--- src/rtl/mem_arbiter.sv ---
// Shares one memory port between the fetch stage and the memory stage. Data
// accesses have priority, bounded by a starvation limit, and a bus timeout.
module mem_arbiter #(
    parameter int ADDR_W       = 16,
    parameter int DATA_W       = 16,
    parameter int STARVE_LIMIT = 4,
    parameter int TIMEOUT      = 16
) (
    input  logic              clk,
    input  logic              reset,
    input  logic              if_req,
    input  logic [ADDR_W-1:0] if_addr,
    output logic              if_valid,
    output logic [DATA_W-1:0] if_rdata,
    input  logic              dm_rd,
    input  logic              dm_wr,
    input  logic [ADDR_W-1:0] dm_addr,
    input  logic [DATA_W-1:0] dm_wdata,
    output logic              dm_valid,
    output logic [DATA_W-1:0] dm_rdata,
    output logic              stall_fetch,
    output logic              stall_mem,
    output logic              mem_req,
    output logic              mem_we,
    output logic [ADDR_W-1:0] mem_addr,
    output logic [DATA_W-1:0] mem_wdata,
    input  logic              mem_ready,
    input  logic [DATA_W-1:0] mem_rdata,
    output logic              bus_err
);
    localparam int SW = $clog2(STARVE_LIMIT + 1);
    localparam int BW = $clog2(TIMEOUT + 1);

    typedef enum logic [1:0] {IDLE, BUSY_IF, BUSY_DM} state_t;

    state_t          state;
    logic [SW-1:0]   starve_cnt;
    logic [BW-1:0]   busy_cnt;
    logic            dm_any;
    logic            bubble;
    logic            fetch_win;
    logic            starved;
    logic            done;

    assign dm_any      = dm_rd | dm_wr;
    assign starved     = (starve_cnt == SW'(STARVE_LIMIT));
    assign fetch_win   = if_req & (~dm_any | starved);
    assign done        = mem_ready | (busy_cnt == BW'(TIMEOUT - 1));
    // The cycle a valid pulses carries a stale request level from the returning
    // requester; no grant is made then, so neither port wins the turnaround.
    assign bubble      = if_valid | dm_valid;
    assign stall_fetch = if_req & ~if_valid;
    assign stall_mem   = dm_any & ~dm_valid;

    always_ff @(posedge clk) begin
        if (reset) begin
            state      <= IDLE;
            starve_cnt <= '0;
            busy_cnt   <= '0;
            mem_req    <= 1'b0;
            mem_we     <= 1'b0;
            mem_addr   <= '0;
            mem_wdata  <= '0;
            if_valid   <= 1'b0;
            dm_valid   <= 1'b0;
            if_rdata   <= '0;
            dm_rdata   <= '0;
            bus_err    <= 1'b0;
        end else begin
            if_valid <= 1'b0;
            dm_valid <= 1'b0;
            if (!if_req)
                starve_cnt <= '0;
            case (state)
                IDLE: begin
                    busy_cnt <= '0;
                    if (!bubble) begin
                        if (fetch_win) begin
                            state      <= BUSY_IF;
                            mem_req    <= 1'b1;
                            mem_we     <= 1'b0;
                            mem_addr   <= if_addr;
                            starve_cnt <= '0;
                        end else if (dm_any) begin
                            state     <= BUSY_DM;
                            mem_req   <= 1'b1;
                            mem_we    <= dm_wr;  // rd+wr together is a store
                            mem_addr  <= dm_addr;
                            mem_wdata <= dm_wdata;
                            if (if_req && !starved)
                                starve_cnt <= starve_cnt + SW'(1);
                        end
                    end
                end
                BUSY_IF, BUSY_DM: begin
                    if (done) begin
                        state    <= IDLE;
                        mem_req  <= 1'b0;
                        busy_cnt <= '0;
                        if (!mem_ready)
                            bus_err <= 1'b1;
                        if (state == BUSY_IF) begin
                            if_valid <= 1'b1;
                            if_rdata <= mem_ready ? mem_rdata : '0;
                        end else begin
                            dm_valid <= 1'b1;
                            if (!mem_we)
                                dm_rdata <= mem_ready ? mem_rdata : '0;
                        end
                    end else begin
                        busy_cnt <= busy_cnt + BW'(1);
                    end
                end
                default: state <= IDLE;
            endcase
        end
    end
endmodule

--- config.mk ---
export PLATFORM = ihp-sg13g2
export DESIGN_NAME = mem_arbiter
export DESIGN_NICKNAME = d
export VERILOG_FILES = /design/src/rtl/mem_arbiter.sv
export SDC_FILE = /design/constraint.sdc
export NUM_CORES = 1
export LEC_CHECK = 0
export BUFFER_PORTS_ARGS = -buffer_cell sg13g2_buf_2
export CORE_UTILIZATION = 45
export CTS_CLUSTER_DIAMETER = 30
export DETAILED_ROUTE_END_ITERATION = 10
export PLACE_DENSITY = 0.76
export SKIP_CTS_REPAIR_TIMING = 1
export SLEW_MARGIN = 20
export SYNTH_ARGS = -nofsm -noshare
export SYNTH_HDL_FRONTEND = slang
export SYNTH_SLANG_ARGS = --single-unit
--- constraint.sdc ---
create_clock -name clk -period 1.1 [get_ports clk]
set_input_delay 0.22 -clock clk [delete_from_list [all_inputs] [get_ports clk]]
set_output_delay 0.22 -clock clk [all_outputs]
set_load 0.005 [all_outputs]
Word level (Yosys, flattened, before mapping)
Index checks and enable logic that the tools add are counted.

Reduce and logical (&&, ||, !) cells: 14. $add $sub $neg: 2. Multiplexer cells: 25. Equality and inequality tests: 7. Bitwise logic cells: 17.

Operators with widths (count): $mux 16 (3); $mux 3 (6); $reduce_and 3->1 (4); $reduce_and 4->1 (3); $not 1->1 (10); $pmux 5 s2 (1); $mux 1 (8); $mux 2 (4); $add 5x1->5 const B (1); $eq 5x4->1 const B (1); $mux 5 (1); $ne 2x2->1 const B (2); $or 1x1->1 (4); $pmux 2 s2 (1); $reduce_bool 2->1 (2); $add 3x1->3 const B (1); $and 1x1->1 (3); $eq 3x3->1 const B (1); $ne 3x3->1 const B (1); $reduce_or 3->1 (1); $eq 2x1->1 const B (1); $eq 2x2->1 const B (1); $logic_not 2->1 (1); $pmux 1 s2 (1); 3 further kinds (3).

Logic and storage cells: 77. Input bits: 70. Output and inout port bits: 71. Register bits after elaboration: 79.

Depth between registers and ports, before layout
Gate-level depths: netlist (run 1).

Word-level depth: 8. Gate-level depth with buffers: 7.

Worst setup path before layout (run 1)
Ideal clock, no wire load.

Path type: reg2reg. Start point: register state[1]. End point: register mem_wdata[13]. Arrival time: 926 ps. Slack: 48 ps. Stages on the path, launching flop included: 8. Period minus slack after synthesis: 1052 ps. Data required time: 974 ps. Setup time: 126 ps. Cells stage by stage: dfrbpq_1 or4_1 buf_4 a221oi_1 buf_4 buf_8 nand2b_1 a21oi_1.

Longest elaborated chain between the ends: 2.

RTL lines: from (decl) (RTL line 36) `state_t state;`; from (signal assigned) (RTL line 57) `state <= IDLE;`; from (signal assigned) (RTL line 79) `state <= BUSY_IF;`; from (signal assigned) (RTL line 85) `state <= BUSY_DM;`; $logic_not 2->1 (RTL line 74) `case (state)`; $reduce_and 4->1 (no source line); to (signal assigned) (RTL line 89) `mem_wdata <= dm_wdata;`; to (decl) (RTL line 26) `output logic [DATA_W-1:0] mem_wdata,`.

No other way between the ends. A chain may end at the register's enable or synchronous reset.

Final worst setup path (run 1)
Start point: register starve_cnt[2]. End point: register mem_addr[1].

Longest elaborated chain between the ends: 5. Elaborated cells between the ends (all ways): 6.

RTL lines: from (decl) (RTL line 37) `logic [SW-1:0] starve_cnt;`; from (signal assigned) (RTL line 91) `starve_cnt <= starve_cnt + SW'(1);`; $eq 3x3->1 * (RTL line 46) `assign starved = (starve_cnt == SW'(STARVE_LIMIT));`; $or 1x1->1 * (RTL line 47) `assign fetch_win = if_req & (~dm_any | starved);`; $and 1x1->1 * (RTL line 47); $reduce_bool 2->1 (no source line); $reduce_and 3->1 (no source line); to (signal assigned) (RTL line 82) `mem_addr <= if_addr;`; to (signal assigned) (RTL line 88) `mem_addr <= dm_addr;`; to (decl) (RTL line 25) `output logic [ADDR_W-1:0] mem_addr,`.

Every way passes the cells marked *; elsewhere a longest branch is shown, timed or not.

==> results of run 1 <==
-- cells in the mapped netlist --
library cell,count
nand3b_1,1
nand2_1,37
a22oi_1,3
a21o_1,18
nor2_1,31
and3_1,1
buf_8,4
buf_2,12
or2_1,2
o21ai_1,23
a221oi_1,19
nor3_1,21
nor4_2,1
dfrbpq_1,79
inv_1,12
nand3_1,3
a21oi_2,2
nand2b_1,18
or2_2,1
buf_1,10
nor4_1,2
tiehi,1
buf_4,3
nor3_2,3
nand4_1,3
or4_1,1
and2_1,35
nor2b_1,5
a21oi_1,41
-- metal layers --
metal	share of wire	vias to the layer above
Metal5	0	-
Metal4	0.011	0
Metal3	0.45	28
Metal2	0.54	1530
Metal1	-	1882
-- placed cells by master, fill, tap and decap left out, drive strengths merged, types with 18 or more instances in the layout --
| master | n |
|---|---|
| buf | 223 |
| tiehi | 79 |
| dfrbpq | 79 |
| a21oi | 43 |
| nand2 | 37 |
| and2 | 35 |
| nor2 | 31 |
| nor3 | 24 |
| o21ai | 23 |
| a221oi | 19 |
| a21o | 18 |
| nand2b | 18 |
-- power groups by stage --
| stage | Sequential (mW) | Clock (mW) | Combinational [mW] |
|---|---|---|---|
| after floorplan | 4.20 | 0 | 0.397 |
| after global placement | 4.20 | 0 | 0.692 |
| after detailed placement | 4.20 | 0 | 0.712 |
| after CTS | 4.16 | 1.88 | 0.715 |
| after global routing | 4.18 | 2.00 | 0.884 |
| final | 4.17 | 1.82 | 0.798 |
-- critical path, stage by stage (launching register included) --
cell,delay [ns]
dfrbpq_1,0.19
nor2b_2,0.15
a22oi_1,0.15
buf_2,0.15
a221oi_1,0.20
nor3_2,0.08
-- registers in the layout (all words and copies together), names as in the netlist, 2 cells and up --
signal,flops
dm_rdata,16
mem_wdata,16
state,2
starve_cnt,3
busy_cnt,5
if_rdata,16
mem_addr,16
-- logic make-up after synthesis --
| group | after synthesis | synth area share |
|---|---|---|
| AOI/OAI and AO/OA | 106 | 0.1676 |
| buffers and inverters | 41 | 0.05623 |
| DFF | 79 | 0.5658 |
| other | 1 | 0.001061 |
| and+or+nand+nor | 165 | 0.2093 |
-- worst paths after layout --
path	end	from	cells past startpoint	slack (ns)
setup / recovery	mem_addr[1]$_SDFFE_PP0P_	starve_cnt[2]$_SDFF_PP0_	5	0.06
hold / removal	mem_wdata[9]$_SDFFE_PP0P_	dm_wdata[9]	3	0.07
setup reg to reg	mem_addr[1]$_SDFFE_PP0P_	starve_cnt[2]$_SDFF_PP0_	5	0.06
hold reg to reg	busy_cnt[4]$_SDFFE_PP0P_	busy_cnt[4]$_SDFFE_PP0P_	2	0.30
-- cell type report --
class / instances / area [um2] / share of cell area
clock inverters: 1 / 5.443 / 0.0005720
flip-flops and latches: 79 / 3872 / 0.4069
repair buffers: 206 / 1925 / 0.2023
clock buffers: 17 / 391.9 / 0.04118
multi-input cells: 271 / 2683 / 0.2820
tie cells: 79 / 573.4 / 0.06025
inverters: 12 / 65.32 / 0.006864
==> impl_metrics.ini, run 1 <==
[clocking]
path_clk_slew_ns = 0.03
cts_sinks = 79
clockRootBuffer = buf_4
cts_tree = built
cts_made_buffers = 17
clk_latency_ns = 0.33
ctsHtreeMaxLevel = 4
cts_buffer_depth = 2

[grt]
grt_pass1_wl_um = 22900
grt_max_degree = 17
grtUsageTotal = 0.08069
grt_pass1_vias = 3574
use_metal3 = 0.1269
grt_util_metal2 = 0.2029
grtUsagemetal4 = 0.001466
grt.busiest_layer = Metal2
grt-ovfl-total = 0
antenna_found_initial = 0

[yosys]
yosysTopAreaCellShare = 0.5658
ys_top_cells_by_area = dfrbpq_1, a21oi_1, and2_1
ys_seq_area_frac = 0.5658
synth_warnings = 1
synth_top_area_cell = dfrbpq_1
netlist_instances = 392
ys_ff_latch = 79
syn-cell-area_um2 = 6840
yosysUniqueCellTypes = 29
syn_area_per_cell_um2 = 17.45

[detailed_routing]
wirelength_um = 15210
antenna_left = 0
wl_per_cell_um = 22.87
drt_first_pass_iters = 4
route.metal4.wl_um = 165
dr.first_iter.drc_count = 158
drc_errors = 0
route.vias.total = 3440
drt-vias-per-instance = 5.173
wl_metal2_um = 8220
route.metal3.wl_um = 6820

[finish]
drive_above_1_share = 0.3188
diodes = 0
area_delta_synth_final_pct = 39.12
final_nets = 736
n_fill_cell = 797
finalNonFillerCells = 665
stdcell_area_um2 = 9517
fin_util = 0.6403

[floorplanning]
dieArea_um2 = 25060
die_w_um = 158.3
nWellTaps = 0
die_y_um = 158.3
num_rows = 32
core_area_um2 = 14860
ios = 141
initial_core_util = 0.4602

[worst_setup_path]
cp-end-kind = flop
start_kind = flop
crit_arrival_ns = 1.24
required_ns = 1.30
worstPathMaxFanout = 7
crit_type = flop to flop

[power]
power_mw = 6.787
p_leak_nw = 389.0
pwr-share-comb = 0.118
p_int_mw = 5.596
max-vdd-ir-drop_uv = 10630
power_density_nw_per_um2 = 713.2
sw_frac_of_total = 0.1755
p_seq_frac = 0.614
power_frac_clock = 0.269
power_switching_mw = 1.191

[sta]
grt_setup_unrepaired = yes
setup_tns_ns = 0
setup_viol = 0
finalCriticalPeriod_ns = 1.040
final_critical_path_setup_slack_ns = 0.05975
hold_viol = 0
slew_viol_final = 0
whs_ns = 0.06608
finClkSkew_ns = 0.003179
worstMarginPinSlew_ns = 0.1997
relSlewSlack = 0.9204
fmax_mhz = 961.3
post-route-period-util = 0.9457
drv_fanout = 1

[placement]
port_buffers = 140
gp_congestion = 0.5334
dp_slack_ns = -0.05878
hpwl_um = 12390
placed_area_um2 = 8849
place_inst = 639

[outcome]
status = finished, violations left
failed_checks = max-fanout violations

[job]
maxCapViolCount = 0

[worst_hold_path]
min_path_type = primary input to flop
(Power assumes the default switching activity.)
==> run 2: changes to the inputs <==
--- a/config.mk
+++ b/config.mk
@@ -7,6 +7,7 @@
 export LEC_CHECK = 0
 export BUFFER_PORTS_ARGS = -buffer_cell sg13g2_buf_2
 export CORE_UTILIZATION = 45
+export CTS_BUF_LIST = sg13g2_buf_8
 export CTS_CLUSTER_DIAMETER = 30
 export DETAILED_ROUTE_END_ITERATION = 10
 export PLACE_DENSITY = 0.76
==> impl_metrics.ini, run 2 (synthesized netlist as in run 1, its figures left out) <==
[worst_setup_path]
cp-end-kind = flop
start_kind = flop
required_ns = 1.19
worstPathMaxFanout = 7
crit_type = flop to flop
crit_arrival_ns = 1.13

[sta]
drv_fanout = 1
finalCriticalPeriod_ns = 1.036
worstMarginPinSlew_ns = 0.1985
relSlewSlack = 0.9208
fmax_mhz = 965.3
grt_setup_unrepaired = yes
post-route-period-util = 0.9418
finClkSkew_ns = 0.007534
setup_tns_ns = 0
hold_viol = 0
setup_viol = 0
slew_viol_final = 0

[power]
power_mw = 6.794
power_density_nw_per_um2 = 718.4
p_leak_nw = 391.8
max-vdd-ir-drop_uv = 10590

[grt]
grt_max_degree = 17
antenna_found_initial = 0
grtUsageTotal = 0.08082
grt_pass1_vias = 3574
grt_pass1_wl_um = 22910
grt-ovfl-total = 0

[worst_hold_path]
min_path_type = primary input to flop

[job]
maxCapViolCount = 0

[clocking]
cts_tree = built
path_clk_slew_ns = 0.03
clockRootBuffer = buf_8
cts_buffer_depth = 2
ctsHtreeMaxLevel = 4
cts_made_buffers = 17
clk_latency_ns = 0.22
cts_sinks = 79

[placement]
gp_congestion = 0.5334
hpwl_um = 12390
placed_area_um2 = 8849
port_buffers = 140

[finish]
final_cell_mix = buf_2, tiehi, dfrbpq_1
final_common_cell = buf_2
stdcell_area_um2 = 9457
diodes = 0
final_nets = 735
drive_above_1_share = 0.2997
area_delta_synth_final_pct = 38.25

[floorplanning]
die_y_um = 158.3
nWellTaps = 0
core_area_um2 = 14860
dieArea_um2 = 25060
initial_core_util = 0.4602
die_w_um = 158.3
ios = 141
num_rows = 32

[detailed_routing]
route.metal3.wl_um = 6750
route.metal4.wl_um = 257
route.vias.total = 3419
drt_first_pass_iters = 4
dr.first_iter.drc_count = 156
drc_errors = 0
wl_per_cell_um = 22.72
wirelength_um = 15090
antenna_left = 0
drt-vias-per-instance = 5.149
wl_metal2_um = 8078

[outcome]
status = finished, violations left
failed_checks = max-fanout violations
-- run 2: per-layer routing --
layer / part of all wire / up-vias / global-route usage
Metal1: - / 1877 / -
Metal2: 0.54 / 1500 / 0.2029
Metal3: 0.45 / 42 / 0.1273
Metal4: 0.017 / 0 / 0.001466
Metal5: 0 / - / 0
-- run 2: cell type report --
class / count / area (um2)
Clock buffer: 17 / 401.0
Inverter: 12 / 65.32
Fill cell: 802 / 5407
Tie cell: 79 / 573.4
Multi-Input combinational cell: 271 / 2629
Sequential cell: 79 / 3872
Timing Repair Buffer: 205 / 1911
Clock inverter: 1 / 5.443
-- run 2: worst paths after layout --
check                                         startpoint                    endpoint  slack [ns]  cells past startpoint
worst min register to register  busy_cnt[4]$_SDFFE_PP0P_    busy_cnt[4]$_SDFFE_PP0P_        0.29                      2
worst max register to register     state[0]$_SDFFE_PP0P_  mem_wdata[12]$_SDFFE_PP0P_        0.06                      6
worst min-delay path                        mem_rdata[2]    dm_rdata[2]$_SDFFE_PP0P_        0.17                      3
worst max-delay path               state[0]$_SDFFE_PP0P_  mem_wdata[12]$_SDFFE_PP0P_        0.06                      6
-- run 2: critical path, stage by stage (launching register included) --
cell,delay (ns)
dfrbpq_1,0.18
or4_1,0.23
a221oi_1,0.10
buf_4,0.16
buf_2,0.11
nand2_1,0.06
a21oi_1,0.07
-- run 2: stage by stage --
| step | cells | worst slack (ns) | utilization | hold WS (ns) |
|---|---|---|---|---|
| floorplan | 470 | 0.04838 | - | 0.2540 |
| global placement | 639 | -0.006281 | 0.5953 | 0.2697 |
| detailed placement | 639 | -0.05878 | 0.5953 | 0.2783 |
| CTS | 657 | -0.05514 | 0.6227 | 0.1571 |
| global route | 664 | -0.04710 | 0.6362 | 0.1497 |
| finish | 664 | 0.06401 | 0.6362 | 0.1701 |
-- run 2: report_power, final --
part	internal, mW	switching (mW)
Sequential	4.11	0.0622
Combinational	0.385	0.388
Clock	1.13	0.725
==> run 3: changes to the inputs <==
--- a/config.mk
+++ b/config.mk
@@ -5,12 +5,15 @@
 export SDC_FILE = /design/constraint.sdc
 export NUM_CORES = 1
 export LEC_CHECK = 0
+export ABC_AREA = 1
 export BUFFER_PORTS_ARGS = -buffer_cell sg13g2_buf_2
-export CORE_UTILIZATION = 45
+export CELL_PAD_IN_SITES_DETAIL_PLACEMENT = 0
+export CELL_PAD_IN_SITES_GLOBAL_PLACEMENT = 1
+export CORE_UTILIZATION = 36
 export CTS_BUF_LIST = sg13g2_buf_8
 export CTS_CLUSTER_DIAMETER = 30
 export DETAILED_ROUTE_END_ITERATION = 10
-export PLACE_DENSITY = 0.76
+export PLACE_DENSITY_LB_ADDON = 0.1
 export SKIP_CTS_REPAIR_TIMING = 1
 export SLEW_MARGIN = 20
 export SYNTH_ARGS = -nofsm -noshare
==> impl_metrics.ini, run 3 <==
[grt]
antenna_found_initial = 0
grtUsageTotal = 0.07139
grt_max_degree = 17
grt-ovfl-total = 0
grt_pass1_wl_um = 24570
grt_pass1_vias = 3947

[sta]
finalCriticalPeriod_ns = 1.092
setup_viol = 0
post-route-period-util = 0.9930
worstMarginPinSlew_ns = 0.2435
slew_viol_final = 0
drv_fanout = 1
grt_setup_unrepaired = yes
fmax_mhz = 915.5
setup_tns_ns = 0
finClkSkew_ns = 0.004750
hold_viol = 0
relSlewSlack = 0.9029

[finish]
final_nets = 798
area_delta_synth_final_pct = 43.82
final_cell_mix = buf_2, tiehi, dfrbpq_1
diodes = 0
finalNonFillerCells = 727
final_common_cell = buf_2
fin_util = 0.5276
stdcell_area_um2 = 9856
drive_above_1_share = 0.3453

[yosys]
ys_ff_latch = 79
synthFlopType = dfrbpq_1
ys_top_cells_by_area = dfrbpq_1, nand2_1, a21oi_1
synth_top_area_cell = dfrbpq_1
synth_warnings = 1
ys_seq_area_frac = 0.5647
yosysUniqueCellTypes = 23
synth.most_common_cell = nand2_1
syn-cell-area_um2 = 6853
yosysTopAreaCellShare = 0.5647
synthTopCellsByCount = nand2_1, dfrbpq_1, nor2_1, a21oi_1, nand3_1
netlist_instances = 428
syn_area_per_cell_um2 = 16.01

[floorplanning]
die_w_um = 173.0
core_area_um2 = 18680
ios = 141
num_rows = 36
nWellTaps = 0
die_y_um = 173.0
initial_core_util = 0.3668
dieArea_um2 = 29920

[worst_setup_path]
reg2reg_depth = 9
start_kind = flop
critical-path-top-delay-family = simple AND/OR/NAND/NOR gates
r2r-start = busy_cnt[0]$_SDFFE_PP0P_
cp_num_buf_inv = 2
crit_cells = 9
rrSetupSlack_ns = 0.008
crit_arrival_ns = 1.20
worstPathMaxFanout = 4
crit_slowest_cell = dfrbpq_2
path_cells = nand2_2 > nor2b_2 > nand3_1 > nand2b_1 > buf_1 > nand2_2 > buf_8 > nand2_1 > a21oi_1
endpoint = if_rdata[10]$_SDFFE_PP0P_
cp-end-kind = flop
crit_type = flop to flop
required_ns = 1.20
crit_path_frequent_cell = nand2_2
cpPeakStageDelay_ns = 0.19
reg2reg_to = if_rdata[10]$_SDFFE_PP0P_
startpoint = busy_cnt[0]$_SDFFE_PP0P_

[detailed_routing]
drt-vias-per-instance = 4.875
route.vias.total = 3544
wirelength_um = 15620
drt_first_pass_iters = 4
wl_per_cell_um = 21.48
drc_errors = 0
antenna_left = 0
dr.first_iter.drc_count = 93

[clocking]
clk_latency_ns = 0.23
clockRootBuffer = buf_8
path_clk_slew_ns = 0.03
cts_buffer_depth = 2
ctsHtreeMaxLevel = 4
cts_sinks = 79
cts_made_buffers = 17
cts_tree = built

[placement]
place_inst = 692
hpwl_um = 12420
placed_area_um2 = 9128
gp_congestion = 0.5340
port_buffers = 140

[power]
max-vdd-ir-drop_uv = 12150
power_density_nw_per_um2 = 712.4
p_leak_nw = 595.8
power_mw = 7.022

[worst_hold_path]
min_path_type = primary input to flop

[outcome]
failed_checks = max-fanout violations
status = finished, violations left

[job]
maxCapViolCount = 0
==> run 3: changes by cell type after synthesis, sizes merged, moves of 4 or more <==
cell / delta
nand2: +52
nor2: +47
and2: -35
a221oi: -19
a21o: -18
a21oi: +16
nand3: +16
buf: -7
inv: +6
o21ai: -6
nor3: -4
xnor2: +4
==> run 3: worst min-delay path by stage <==
| stage | start | to | slack, ns | cells past startpoint |
|---|---|---|---|---|
| after floorplan | busy_cnt[4]$_SDFFE_PP0P_ | busy_cnt[4]$_SDFFE_PP0P_ | 0.25 | 2 |
| after global placement | busy_cnt[4]$_SDFFE_PP0P_ | busy_cnt[4]$_SDFFE_PP0P_ | 0.27 | 2 |
| after detailed placement | busy_cnt[4]$_SDFFE_PP0P_ | busy_cnt[4]$_SDFFE_PP0P_ | 0.27 | 2 |
| after CTS | reset | mem_wdata[4]$_SDFFE_PP0P_ | 0.14 | 2 |
| after global routing | reset | mem_wdata[5]$_SDFFE_PP0P_ | 0.14 | 2 |
| final | reset | mem_wdata[4]$_SDFFE_PP0P_ | 0.16 | 2 |
==> run 3: final cells by class <==
class / instances / area [um2]
Clock buffer: 17 / 401.0
Timing Repair Buffer: 225 / 2117
Multi-Input combinational cell: 308 / 2758
Inverter: 18 / 117.9
Clock inverter: 1 / 5.443
Tie cell: 79 / 573.4
Sequential cell: 79 / 3883
Fill cell: 1152 / 8825
==> run 3: per-layer routing <==
layer	GRT usage	up-vias	routed length [um]
Metal4	0.0005993	0	156
Metal5	0	-	0
Metal1	-	1981	-
Metal3	0.1200	30	7159
Metal2	0.1704	1533	8299
==> run 3: through the flow <==
step                hold slack, ns  setup slack, ns
floorplan                   0.2538          0.01592
global placement            0.2706        -0.007936
detailed placement          0.2741         -0.06455
CTS                         0.1437         -0.04925
global route                0.1434         -0.03896
finish                      0.1577         0.007685
==> run 3: worst register-to-register path: stages, from the launching register on <==
cell and delay, ns:
dfrbpq_2 0.19, nand2_2 0.06, nor2b_2 0.05, nand3_1 0.12
nand2b_1 0.12, buf_1 0.10, nand2_2 0.10, buf_8 0.12
nand2_1 0.04, a21oi_1 0.06
==> run 3: logic make-up (layout without fill, tap and decap cells) <==
family,count (synthesis),count (layout),synth area share
buffers and inverters,40,261,0.04686
AO/OA/AOI/OAI,77,77,0.1022
flip-flops,79,79,0.5647
XOR/XNOR,4,4,0.008472
AND/OR/NAND/NOR,227,227,0.2767
other,1,79,0.001059
==> run 3: where the power goes <==
part / internal (mW) / switching, mW
Clock: 1.13 / 0.749
Sequential: 4.17 / 0.0749
Combinational: 0.439 / 0.464
